==> config.mk <==
export PLATFORM = ihp-sg13g2
export DESIGN_NAME = edge_filter_detector_flat
export DESIGN_NICKNAME = d
export VERILOG_FILES = /design/src/rtl/edge_filter_pkg.sv /design/src/rtl/edge_filter_detector_if.sv /design/src/rtl/edge_filter_chan.sv /design/src/rtl/edge_filter_detector.sv /design/src/flat_wrapper.sv
export SDC_FILE = /design/constraint.sdc
export NUM_CORES = 1
export LEC_CHECK = 0
export CORE_MARGIN = 25
export CORE_UTILIZATION = 40
export DETAILED_ROUTE_END_ITERATION = 16
export DONT_BUFFER_PORTS = 1
export PLACE_DENSITY = 0.53
export SLEW_MARGIN = 0
export SYNTH_ARGS = -nofsm -noshare
export SYNTH_HDL_FRONTEND = slang
export SYNTH_HIERARCHICAL = 1
export SYNTH_SLANG_ARGS = --single-unit
==> constraint.sdc <==
create_clock -name clk -period 1.2 [get_ports clk]
set_clock_uncertainty 0.05 [all_clocks]
set_input_delay 0.3 -clock clk [delete_from_list [all_inputs] [get_ports clk]]
set_output_delay 0.3 -clock clk [all_outputs]
set_load 0.02 [all_outputs]
==> src/rtl/edge_filter_pkg.sv <==
// Shared types and defaults for the glitch-filtered edge detector.
// Combinational helpers only; no state, no flow control.
package edge_filter_pkg;

    typedef enum logic [1:0] {
        MODE_OFF  = 2'b00,
        MODE_RISE = 2'b01,
        MODE_FALL = 2'b10,
        MODE_BOTH = 2'b11
    } mode_e;

    typedef enum logic {
        ST_LOW  = 1'b0,
        ST_HIGH = 1'b1
    } lvl_state_e;

    localparam int DEF_CHANNELS    = 4;
    localparam int DEF_HIGH_MIN    = 6;
    localparam int DEF_LOW_MIN     = 6;
    localparam int DEF_SYNC_STAGES = 2;

    // Run counter only has to reach THR-1, so clog2 of the larger threshold suffices.
    function automatic int cnt_width(input int hi, input int lo);
        int m;
        m = (hi > lo) ? hi : lo;
        return (m <= 2) ? 1 : $clog2(m);
    endfunction

endpackage

==> src/rtl/edge_filter_detector_if.sv <==
// Control inputs and per-channel results of the edge detector, bundled.
// No handshake: outputs are single-cycle strobes with no backpressure.
interface edge_filter_detector_if
    import edge_filter_pkg::*;
#(
    parameter int CHANNELS = DEF_CHANNELS
);
    logic                en;
    mode_e               mode;
    logic [CHANNELS-1:0] din;
    logic [CHANNELS-1:0] level;
    logic [CHANNELS-1:0] pulse;
    logic [CHANNELS-1:0] glitch;
    logic                any_pulse;

    modport master (
        output en, mode, din,
        input  level, pulse, glitch, any_pulse
    );

    modport slave (
        input  en, mode, din,
        output level, pulse, glitch, any_pulse
    );
endinterface

==> src/rtl/edge_filter_chan.sv <==
// One channel: synchroniser, run counter, debounced level, glitch strobe.
// Level settles SYNC_STAGES+THR edges after a stable change; no backpressure.
module edge_filter_chan
    import edge_filter_pkg::*;
#(
    parameter int HIGH_MIN    = DEF_HIGH_MIN,
    parameter int LOW_MIN     = DEF_LOW_MIN,
    parameter int SYNC_STAGES = DEF_SYNC_STAGES
) (
    input  logic clk,
    input  logic reset_n,
    input  logic en,
    input  logic din,
    output logic level,
    output logic glitch,
    output logic qual_rise,
    output logic qual_fall
);
    localparam int CW = cnt_width(HIGH_MIN, LOW_MIN);
    localparam logic [CW-1:0] HI_LAST = CW'(HIGH_MIN - 1);
    localparam logic [CW-1:0] LO_LAST = CW'(LOW_MIN - 1);

    if (HIGH_MIN < 1) begin : g_bad_high
        $error("HIGH_MIN must be >= 1");
    end
    if (LOW_MIN < 1) begin : g_bad_low
        $error("LOW_MIN must be >= 1");
    end
    if (SYNC_STAGES < 2) begin : g_bad_sync
        $error("SYNC_STAGES must be >= 2");
    end

    logic [SYNC_STAGES-1:0] sync_q;
    logic                   s;
    lvl_state_e             state_q, state_d;
    logic [CW-1:0]          cnt_q, cnt_d, last;
    logic                   glitch_q, glitch_d;

    always_ff @(posedge clk or negedge reset_n) begin
        if (!reset_n) begin
            sync_q <= '0;
        end else begin
            sync_q <= {sync_q[SYNC_STAGES-2:0], din};
        end
    end

    assign s = sync_q[SYNC_STAGES-1];

    always_ff @(posedge clk or negedge reset_n) begin
        if (!reset_n) begin
            state_q  <= ST_LOW;
            cnt_q    <= '0;
            glitch_q <= 1'b0;
        end else begin
            state_q  <= state_d;
            cnt_q    <= cnt_d;
            glitch_q <= glitch_d;
        end
    end

    // Dropping en discards the run silently; it is not a glitch.
    always_comb begin
        state_d   = state_q;
        cnt_d     = cnt_q;
        glitch_d  = 1'b0;
        qual_rise = 1'b0;
        qual_fall = 1'b0;
        last      = (state_q == ST_HIGH) ? LO_LAST : HI_LAST;
        if (!en) begin
            cnt_d = '0;
        end else if (s != (state_q == ST_HIGH)) begin
            if (cnt_q == last) begin
                state_d   = s ? ST_HIGH : ST_LOW;
                cnt_d     = '0;
                qual_rise = s;
                qual_fall = !s;
            end else begin
                cnt_d = cnt_q + 1'b1;
            end
        end else if (cnt_q != '0) begin
            cnt_d    = '0;
            glitch_d = 1'b1;
        end
    end

    always_comb begin
        level  = (state_q == ST_HIGH);
        glitch = glitch_q;
    end

endmodule

==> src/rtl/edge_filter_detector.sv <==
// Multi-channel debounced edge detector with run-time rise/fall/both selection.
// Pulse registered on the qualifying edge (SYNC_STAGES+THR after input); no backpressure.
module edge_filter_detector
    import edge_filter_pkg::*;
#(
    parameter int CHANNELS    = DEF_CHANNELS,
    parameter int HIGH_MIN    = DEF_HIGH_MIN,
    parameter int LOW_MIN     = DEF_LOW_MIN,
    parameter int SYNC_STAGES = DEF_SYNC_STAGES
) (
    input  logic                   clk,
    input  logic                   reset_n,
    edge_filter_detector_if.slave  bus
);
    if (CHANNELS < 1) begin : g_bad_channels
        $error("CHANNELS must be >= 1");
    end

    logic [CHANNELS-1:0] level_w, glitch_w, qual_rise, qual_fall;
    logic [CHANNELS-1:0] pulse_d, pulse_q;
    logic                rise_sel, fall_sel;

    for (genvar i = 0; i < CHANNELS; i++) begin : g_chan
        edge_filter_chan #(
            .HIGH_MIN    (HIGH_MIN),
            .LOW_MIN     (LOW_MIN),
            .SYNC_STAGES (SYNC_STAGES)
        ) u_chan (
            .clk       (clk),
            .reset_n   (reset_n),
            .en        (bus.en),
            .din       (bus.din[i]),
            .level     (level_w[i]),
            .glitch    (glitch_w[i]),
            .qual_rise (qual_rise[i]),
            .qual_fall (qual_fall[i])
        );
    end

    // mode is applied to the same edge that qualifies the transition.
    always_comb begin
        rise_sel = (bus.mode == MODE_RISE) || (bus.mode == MODE_BOTH);
        fall_sel = (bus.mode == MODE_FALL) || (bus.mode == MODE_BOTH);
        pulse_d  = (qual_rise & {CHANNELS{rise_sel}}) | (qual_fall & {CHANNELS{fall_sel}});
    end

    always_ff @(posedge clk or negedge reset_n) begin
        if (!reset_n) begin
            pulse_q <= '0;
        end else begin
            pulse_q <= pulse_d;
        end
    end

    assign bus.level     = level_w;
    assign bus.glitch    = glitch_w;
    assign bus.pulse     = pulse_q;
    assign bus.any_pulse = |pulse_q;

endmodule

==> src/flat_wrapper.sv <==
// flat-port wrapper written by rule: the top's interface ports become plain ports
module edge_filter_detector_flat import edge_filter_pkg::*;
#(
    parameter int CHANNELS    = DEF_CHANNELS,
    parameter int HIGH_MIN    = DEF_HIGH_MIN,
    parameter int LOW_MIN     = DEF_LOW_MIN,
    parameter int SYNC_STAGES = DEF_SYNC_STAGES
)
  (clk, reset_n, bus_en, bus_mode, bus_din, bus_level, bus_pulse, bus_glitch, bus_any_pulse);
  edge_filter_detector_if #(.CHANNELS(CHANNELS)) bus_i ();
  input  logic clk;
  input  logic reset_n;
  input wire logic [$bits(bus_i.en)-1:0] bus_en;
  input wire logic [$bits(bus_i.mode)-1:0] bus_mode;
  input wire logic [$bits(bus_i.din)-1:0] bus_din;
  output wire logic [$bits(bus_i.level)-1:0] bus_level;
  output wire logic [$bits(bus_i.pulse)-1:0] bus_pulse;
  output wire logic [$bits(bus_i.glitch)-1:0] bus_glitch;
  output wire logic [$bits(bus_i.any_pulse)-1:0] bus_any_pulse;
  assign bus_i.en = bus_en;
  assign bus_i.mode = bus_mode;
  assign bus_i.din = bus_din;
  assign bus_level = bus_i.level;
  assign bus_pulse = bus_i.pulse;
  assign bus_glitch = bus_i.glitch;
  assign bus_any_pulse = bus_i.any_pulse;
  edge_filter_detector #(.CHANNELS(CHANNELS), .HIGH_MIN(HIGH_MIN), .LOW_MIN(LOW_MIN), .SYNC_STAGES(SYNC_STAGES)) u_core (.clk(clk), .reset_n(reset_n), .bus(bus_i));
endmodule
==> flow_summary_export.csv, run 1 <==
group,metric,value,unit
job,max_cap_viol_count,0,
finish,layout-drive-gt1-share,16.7,%
yosys,synthesis.area,2400,um2
yosys,synth.most_common_cell,"dfrbpq_1",
critical_path,worstSetupPathDepth,1,
global_routing,use_metal4,0,%
detailed_routing,wl_per_cell,25.3,um
cts,cts_resized,0,
critical_path,start_kind,"flop",
pwr,clockPowerShare,24.6,%
pwr,leakage,216,nW
placed_design,port_buffers,0,
pwr,ir_drop,3.37,mV
pwr,switching_power,260,uW
finish,antenna_cells,0,
detailed_routing,wl,3.19,mm
yosys,ys_types,15,
yosys,synth_area_leader_cell,"dfrbpq_1",
global_routing,antenna_found_initial,0,
floorplan,die_x,127,um
timing,max_slew_margin,92.2,%
timing,drv_fanout,0,
cts,clk_latency,0.21,ns
finish,fin_area,2530,um2
finish,area_growth,5.45,%
cts,cts_buffers,9,
yosys,synthCells,117,
timing,tns,0,ns
pwr,cellPowerDensity,801,nW/um2
placed_design,hpwlAfterDp,2.28,mm
cts,cts_tree,"done",
global_routing,metal2_usage,7.62,%
floorplan,coreArea,5810,um2
yosys,synth-main-ff-cell,"dfrbpq_1",
timing,slew_violations,0,
floorplan,taps,0,
cts,cts_setup_buffers,0,
detailed_routing,metal4_length,41,um
timing,period_needed,1.08,ns
global_routing,grt_pass1_vias,848,
placed_design,gp_congestion,0.527,
timing,hold-worst-slack,0.0644,ns
critical_path,crit_family,"simple AND/OR/NAND/NOR gates",
finish,fillers,345,
global_routing,grt_pass1_wl,5.28,mm
pwr,p_int,1.76,mW
cts,clk_pin_slew,0.04,ns
global_routing,grt_overflow_total,0,
yosys,synth.top_cell.area_share,65.5,%
detailed_routing,via_count,809,
detailed_routing,wl_metal3,1.52,mm
critical_path,r2r_start,"u_core/g_chan[3].u_chan/cnt_q[0]",
floorplan,start_util,41.3,%
critical_path,path_class,"reg2out",
floorplan,dieArea,16200,um2
min_path,hp-class,"in2reg",
detailed_routing,via_per_inst,6.42,
floorplan,die_h,127,um
global_routing,grtUsagemetal3,5.14,%
critical_path,endpoint,"bus_any_pulse",
critical_path,path_max_fanout,2,
cts,hold_buffers,0,
finish,layout.nets,137,
timing,fmax,926,MHz
critical_path,r2r_slack,0.32,ns
pwr,p_sw_share,12.9,%
critical_path,endpoint_kind,"output port",
critical_path,critPathArrivalTime,0.73,ns
detailed_routing,ant_nets,0,
critical_path,worst-path-buf-inv,0,
pwr,combPwrFrac,1.9,%
global_routing,grt_util_all_layers,3.12,%
detailed_routing,wl_metal2,1.62,mm
yosys,synth_nets,126,
floorplan,io_pins,22,
timing,fin_crit_sh,90.0,%
yosys,ys_ff_latch,32,
global_routing,busiest_layer,"Metal2",
critical_path,reg2reg_depth,4,
placed_design,post_dp_cell_area,2400,um2
floorplan,row_count,20,
cts,clockBufferDepth,2,
pwr,pwr-share-seq,73.5,%
timing,rsz0062_at_grt,"no",
timing,final_hold_viol_count,0,
timing,setup_viol,0,
detailed_routing,drc_errors,0,
yosys,synth.area.top_cells,"dfrbpq_1, nor3_1, inv_1",
cts,cts.sinks,32,
timing,worstMarginPinSlew,0.196,ns
critical_path,r2r-end,"u_core/bus.pulse[3]",
critical_path,setup.worst_path.start,"u_core/bus.pulse[2]",
yosys,synth_common_cells,"dfrbpq_1, inv_1, nor3_1",
yosys,ys_seq_area_share,65.5,%
pwr,p_total,2.02,mW
critical_path,crit_chain,"or4_1",
yosys,syn_area_per_cell,20.5,um2
cts,root_buffer,"buf_4",
critical_path,slowest_stage,"or4_1",
run_status,status,"completed",
cts,htreeDepth,3,
yosys,yosysWarnings,8,
detailed_routing,drt_iter0_drc,38,
critical_path,crit_required,0.85,ns
detailed_routing,drt-pass1-iter-count,4,
global_routing,grt_max_degree,33,
critical_path,slowest_delay,0.30,ns
-- how the worst min path moves through the flow --
stage                                       from                           endpoint  cells past startpoint
2_1_floorplan  u_core/g_chan[0].u_chan/sync_q[0]  u_core/g_chan[0].u_chan/sync_q[1]                      0
3_3_place_gp   u_core/g_chan[2].u_chan/sync_q[0]  u_core/g_chan[2].u_chan/sync_q[1]                      0
3_5_place_dp   u_core/g_chan[1].u_chan/sync_q[0]  u_core/g_chan[1].u_chan/sync_q[1]                      0
4_1_cts                               bus_din[2]  u_core/g_chan[2].u_chan/sync_q[0]                      0
5_1_grt                               bus_din[1]  u_core/g_chan[1].u_chan/sync_q[0]                      0
6_report                              bus_din[1]  u_core/g_chan[1].u_chan/sync_q[0]                      0
-- final cells by class --
class                           count  area (um2)  share of cell area (%)
Sequential cell                    32        1570                    62.1
Multi-Input combinational cell     65         697                    27.6
Clock buffer                        9         131                    5.17
Inverter                           20         131                    5.17
-- state kept, by name, indices dropped and copies added (netlist names) --
| name | count |
|---|---|
| u_core/g_chan.u_chan/cnt_q | 12 |
| u_core/g_chan.u_chan/level | 4 |
| u_core/g_chan.u_chan/sync_q | 8 |
| u_core/g_chan.u_chan/glitch | 4 |
| u_core/bus.pulse | 4 |
-- kinds of logic (layout without fill, tap and decap cells) --
logic type,after synthesis,in the layout,share of synthesized area (%)
xor gates and xnor gates,4,4,2.42
AOI/OAI and AO/OA,8,8,3.33
buffers and inverters,20,29,5.45
DFF,32,32,65.5
and+or+nand+nor,45,45,17.0
muxes,8,8,6.36
-- per-layer routing --
layer / part of all wire [%] / vias to the layer above
Metal5: 0 / -
Metal4: 1.3 / 0
Metal3: 48 / 8
Metal2: 51 / 369
Metal1: - / 432
-- per-stage QoR --
stage | utilization [%] | instances | worst slack (ns)
after global routing | 43.5 | 126 | 0.0747
final | 43.5 | 126 | 0.120
after global placement | 41.3 | 117 | 0.310
after CTS | 43.5 | 126 | 0.0999
after detailed placement | 41.3 | 117 | 0.310
after floorplan | - | 117 | 0.372
-- cells in the final DEF, fill, tap and decap left out, drive strengths merged --
master,n
nor3,16
or4,1
buf,9
mux2,8
nand4,4
xor2,4
nand2,4
dfrbpq,32
a21oi,4
or2,4
nor2,8
a22oi,4
inv,20
nand2b,8
-- power by group through the flow --
stage	sequential [mW]	combinational, mW	clock, mW
global route	1.49	0.0438	0.571
detailed placement	1.50	0.0381	0
CTS	1.49	0.0386	0.519
global placement	1.50	0.0380	0
floorplan	1.50	0.0340	0
finish	1.49	0.0386	0.498
(Power assumes the default switching activity.)
==> inputs of run 2 (changes only) <==
--- a/config.mk
+++ b/config.mk
@@ -5,11 +5,11 @@
 export SDC_FILE = /design/constraint.sdc
 export NUM_CORES = 1
 export LEC_CHECK = 0
+export BUFFER_PORTS_ARGS = -buffer_cell sg13g2_buf_2
 export CORE_MARGIN = 25
 export CORE_UTILIZATION = 40
 export DETAILED_ROUTE_END_ITERATION = 16
-export DONT_BUFFER_PORTS = 1
-export PLACE_DENSITY = 0.53
+export PLACE_DENSITY = 0.57
 export SLEW_MARGIN = 0
 export SYNTH_ARGS = -nofsm -noshare
 export SYNTH_HDL_FRONTEND = slang
==> run 2 against run 1 <==
Sequential share of layout area is 5.7 points lower. Highest routed layer unchanged. Count of clock-buffer cells in the layout is the same. Clock power grew 1%. Largest power group unchanged.
==> flow_summary_export.csv, run 2 (synthesized netlist as in run 1, its figures left out) <==
group,metric,value,unit
placed_design,gp_congestion,0.524,
placed_design,hpwlAfterDp,2.84,mm
timing,slew_violations,0,
cts,clockBufferDepth,2,
detailed_routing,drt-pass1-iter-count,4,
pwr,p_total,2.07,mW
timing,setup_viol,0,
cts,cts_setup_buffers,0,
cts,cts_resized,0,
timing,drv_fanout,0,
timing,tns,0,ns
cts,clk_latency,0.22,ns
detailed_routing,wl,3.69,mm
detailed_routing,ant_nets,0,
timing,max_slew_margin,91.9,%
finish,layout-drive-gt1-share,26.9,%
floorplan,die_h,127,um
global_routing,antenna_found_initial,0,
timing,rsz0062_at_grt,"no",
run_status,status,"completed",
finish,final_util,47.9,%
floorplan,die_x,127,um
cts,cts_buffers,9,
job,max_cap_viol_count,0,
floorplan,dieArea,16200,um2
pwr,ir_drop,11.3,mV
finish,largest_register_ffs,12,
global_routing,grt_overflow_total,0,
detailed_routing,drc_errors,0,
global_routing,grt_max_degree,9,
floorplan,coreArea,5810,um2
global_routing,grt_util_all_layers,3.56,%
timing,fmax,956,MHz
finish,reg_top3,"u_core/g_chan.u_chan/cnt_q x12, u_core/g_chan.u_chan/sync_q x8",
cts,clk_pin_slew,0.03,ns
cts,hold_buffers,0,
detailed_routing,wl_per_cell,23.6,um
global_routing,grt_pass1_wl,6.00,mm
finish,final_common_cell,"dfrbpq_1",
cts,htreeDepth,3,
critical_path,path_max_fanout,2,
floorplan,taps,0,
placed_design,port_buffers,21,
critical_path,path_class,"reg2out",
cts,cts_tree,"done",
timing,worstMarginPinSlew,0.202,ns
min_path,hp-class,"in2reg",
finish,antenna_cells,0,
cts,cts.sinks,32,
pwr,leakage,198,nW
cts,root_buffer,"buf_4",
timing,period_needed,1.05,ns
critical_path,crit_required,0.85,ns
floorplan,io_pins,22,
detailed_routing,via_count,903,
detailed_routing,drt_iter0_drc,30,
floorplan,start_util,41.3,%
critical_path,endpoint_kind,"output port",
global_routing,grt_pass1_vias,979,
finish,area_growth,16.1,%
floorplan,row_count,20,
timing,fin_crit_sh,87.2,%
finish,layout.nets,167,
critical_path,start_kind,"flop",
finish,mostFrequentLayoutCells,"dfrbpq_1, buf_2, inv_1, nor3_1",
finish,top_register,"u_core/g_chan.u_chan/cnt_q",
detailed_routing,via_per_inst,5.79,
timing,final_hold_viol_count,0,
pwr,cellPowerDensity,743,nW/um2
critical_path,critPathArrivalTime,0.70,ns
## run 2: changes by cell type in the layout (fill, tap and decap cells not counted), sizes merged
cell / delta
buf: +30
## run 2: layout make-up
cell class	count	area, um2
multi-input combinational	65	697
clock buffer	9	131
timing repair buffer	30	256
fill	357	3020
sequential	32	1570
inverter	20	131
## run 2: stage by stage
stage                     hold WS [ns]  area (um2)  worst slack, ns  std cells
after floorplan                  0.134        2400            0.372        117
after CTS                        0.108        2780            0.135        156
after global routing            0.0930        2780            0.102        156
after global placement           0.135        2650            0.183        147
final                            0.118        2780            0.154        156
after detailed placement         0.138        2650            0.156        147
## run 2: metal layers
layer / vias up / wire (um) / global-route usage [%]
Metal5: - / 0 / 0
Metal4: 0 / 48 / 0
Metal3: 7 / 1800 / 5.78
Metal2: 406 / 1850 / 8.82
Metal1: 490 / - / -
## run 2: final timing paths
| kind | endpoint | cells after the start | startpoint | slack, ns |
|---|---|---|---|---|
| max in group asynchronous | u_core/bus.pulse[2] | 2 | reset_n | 0.55 |
| min in group asynchronous | u_core/g_chan[3].u_chan/cnt_q[2] | 1 | reset_n | 0.27 |
| worst max-delay path | bus_any_pulse | 2 | u_core/bus.pulse[2] | 0.15 |
| worst min register to register | u_core/g_chan[3].u_chan/sync_q[1] | 0 | u_core/g_chan[3].u_chan/sync_q[0] | 0.15 |
| worst max register to register | u_core/bus.pulse[1] | 4 | u_core/g_chan[1].u_chan/cnt_q[0] | 0.31 |
| worst min-delay path | u_core/g_chan[2].u_chan/sync_q[0] | 1 | bus_din[2] | 0.12 |
## run 2: power by group
group / switching, mW / internal (mW)
registers: 0.0159 / 1.47
logic: 0.0432 / 0.0360
clock network: 0.232 / 0.273
total: 0.291 / 1.78
## run 2: worst max-delay path: stages, from the launching register on
cell	delay [ns]
dfrbpq_1	0.18
or4_1	0.20
buf_2	0.10
==> inputs of run 3 (changes only) <==
--- a/config.mk
+++ b/config.mk
@@ -8,6 +8,7 @@
 export BUFFER_PORTS_ARGS = -buffer_cell sg13g2_buf_2
 export CORE_MARGIN = 25
 export CORE_UTILIZATION = 40
+export CTS_BUF_LIST = sg13g2_buf_16
 export DETAILED_ROUTE_END_ITERATION = 16
 export PLACE_DENSITY = 0.57
 export SLEW_MARGIN = 0
==> run 3 against run 2 <==
Sequential share of layout area fell by 5.1 points. Clock power rose to 2.9 times the previous value. Cell area rose by 10%. Count of clock-buffer cells in the layout did not move. Global-route usage barely moved. Combinational power barely moved. Critical endpoint unchanged. Non-clock buffer count did not move. Core utilization rose by 4.8 points. Worst setup slack improved by 0.062 ns. Largest power group unchanged. Critical path depth did not move. Worst hold slack improved by 0.024 ns.
==> flow_summary_export.csv, run 3 (synthesized netlist as in run 1, its figures left out) <==
group,metric,value,unit
run_status,status,"completed",
finish,area_growth,27.7,%
floorplan,die_h,127,um
critical_path,setup.worst_path.start,"u_core/bus.pulse[2]",
timing,final_hold_viol_count,0,
placed_design,dp.cells,147,
global_routing,grtUsagemetal3,5.71,%
finish,reg_top3,"u_core/g_chan.u_chan/cnt_q x12, u_core/g_chan.u_chan/sync_q x8",
cts,clockBufferDepth,2,
placed_design,port_buffers,21,
detailed_routing,wl,3.67,mm
placed_design,gp_congestion,0.524,
floorplan,row_count,20,
global_routing,grt_pass1_wl,6.03,mm
detailed_routing,via_count,888,
timing,max_slew_margin,92.0,%
floorplan,taps,0,
floorplan,start_util,41.3,%
critical_path,endpoint_kind,"output port",
pwr,p_int,2.59,mW
finish,antenna_cells,0,
timing,setup_viol,0,
min_path,hp-class,"reg2reg",
critical_path,crit_chain,"or4_1 -> buf_2",
pwr,combPwrFrac,2.6,%
detailed_routing,wl_per_cell,23.6,um
finish,mostFrequentLayoutCells,"dfrbpq_1, buf_2, inv_1, nor3_1",
critical_path,r2r-end,"u_core/bus.pulse[1]",
cts,hold_buffers,0,
detailed_routing,ant_nets,0,
critical_path,endpoint,"bus_any_pulse",
finish,layout-drive-gt1-share,26.9,%
global_routing,grt_pass1_vias,981,
finish,final_common_cell,"dfrbpq_1",
pwr,p_sw_share,14.0,%
timing,fmax,1020,MHz
critical_path,r2r_slack,0.31,ns
critical_path,path_class,"reg2out",
timing,worstMarginPinSlew,0.202,ns
global_routing,busiest_layer,"Metal2",
cts,root_buffer,"buf_16",
detailed_routing,drt_iter0_drc,30,
timing,slew_violations,0,
finish,layout.nets,167,
critical_path,critPathArrivalTime,0.63,ns
timing,drv_fanout,0,
timing,fin_crit_sh,82.0,%
placed_design,hpwlAfterDp,2.84,mm
timing,period_needed,0.983,ns
cts,cts_tree,"done",
critical_path,crit_required,0.85,ns
cts,cts_buffers,9,
global_routing,grt_overflow_total,0,
critical_path,start_kind,"flop",
floorplan,die_x,127,um
job,max_cap_viol_count,0,
detailed_routing,via_per_inst,5.69,
global_routing,grt_util_all_layers,3.59,%
critical_path,slowest_delay,0.20,ns
critical_path,r2r_start,"u_core/g_chan[1].u_chan/cnt_q[0]",
cts,htreeDepth,3,
pwr,ir_drop,7.68,mV
global_routing,antenna_found_initial,0,
pwr,cellPowerDensity,986,nW/um2
pwr,pwr-share-seq,49.3,%
critical_path,reg2reg_depth,4,
floorplan,io_pins,22,
global_routing,metal2_usage,9.02,%
global_routing,grt_max_degree,9,
floorplan,coreArea,5810,um2
finish,top_register,"u_core/g_chan.u_chan/cnt_q",
critical_path,crit_family,"simple AND/OR/NAND/NOR gates",
cts,clk_latency,0.16,ns
finish,final_cells,156,
finish,fillers,331,
cts,cts_setup_buffers,0,
critical_path,path_max_fanout,2,
floorplan,dieArea,16200,um2
critical_path,worstSetupPathDepth,2,
cts,clk_pin_slew,0.02,ns
cts,cts.sinks,32,
critical_path,slowest_stage,"or4_1",
timing,rsz0062_at_grt,"no",
global_routing,use_metal4,0,%
finish,largest_register_ffs,12,
detailed_routing,drt-pass1-iter-count,4,
critical_path,worst-path-buf-inv,1,
pwr,clockPowerShare,48.1,%
cts,cts_resized,0,
pwr,leakage,192,nW
timing,tns,0,ns
pwr,switching_power,423,uW
detailed_routing,drc_errors,0,
## run 3: cell types whose count changed in the layout (fill, tap and decap cells not counted)
cell and change:
buf_16 +9, buf_4 -9
## run 3: final cells by class
cell class / instances / area (um2) / share of cell area, %
Timing Repair Buffer: 30 / 256 / 8.36
Clock buffer: 9 / 408 / 13.3
Multi-Input combinational cell: 65 / 697 / 22.8
Inverter: 20 / 131 / 4.27
Sequential cell: 32 / 1570 / 51.2
## run 3: how the worst min path moves through the flow
stage                                      start                                 to  cells past startpoint
4_1_cts        u_core/g_chan[2].u_chan/sync_q[0]  u_core/g_chan[2].u_chan/sync_q[1]                      0
2_1_floorplan  u_core/g_chan[0].u_chan/sync_q[0]  u_core/g_chan[0].u_chan/sync_q[1]                      0
6_report       u_core/g_chan[0].u_chan/sync_q[0]  u_core/g_chan[0].u_chan/sync_q[1]                      0
5_1_grt        u_core/g_chan[3].u_chan/sync_q[0]  u_core/g_chan[3].u_chan/sync_q[1]                      0
3_5_place_dp   u_core/g_chan[0].u_chan/sync_q[0]  u_core/g_chan[0].u_chan/sync_q[1]                      0
3_3_place_gp   u_core/g_chan[3].u_chan/sync_q[0]  u_core/g_chan[3].u_chan/sync_q[1]                      0
## run 3: per-layer routing
metal | vias to the layer above | wire [um]
Metal1 | 495 | -
Metal2 | 393 | 1930
Metal3 | 0 | 1740
Metal4 | 0 | 0
Metal5 | - | 0
## run 3: power groups by stage
stage / clock, mW / combinational [mW] / sequential, mW
detailed placement: 0 / 0.0800 / 1.50
CTS: 1.46 / 0.0806 / 1.49
global route: 1.52 / 0.0890 / 1.49
global placement: 0 / 0.0780 / 1.50
floorplan: 0 / 0.0340 / 1.50
finish: 1.45 / 0.0794 / 1.49
## run 3: per-stage QoR
stage | setup WS [ns] | instance area, um2 | total power, mW | util (%) | hold slack, ns
after floorplan | 0.372 | 2400 | 1.53 | - | 0.134
after global placement | 0.183 | 2650 | 1.57 | 45.7 | 0.135
after detailed placement | 0.156 | 2650 | 1.58 | 45.7 | 0.138
after CTS | 0.202 | 3060 | 3.03 | 52.7 | 0.142
after global routing | 0.181 | 3060 | 3.10 | 52.7 | 0.147
final | 0.217 | 3060 | 3.02 | 52.7 | 0.142
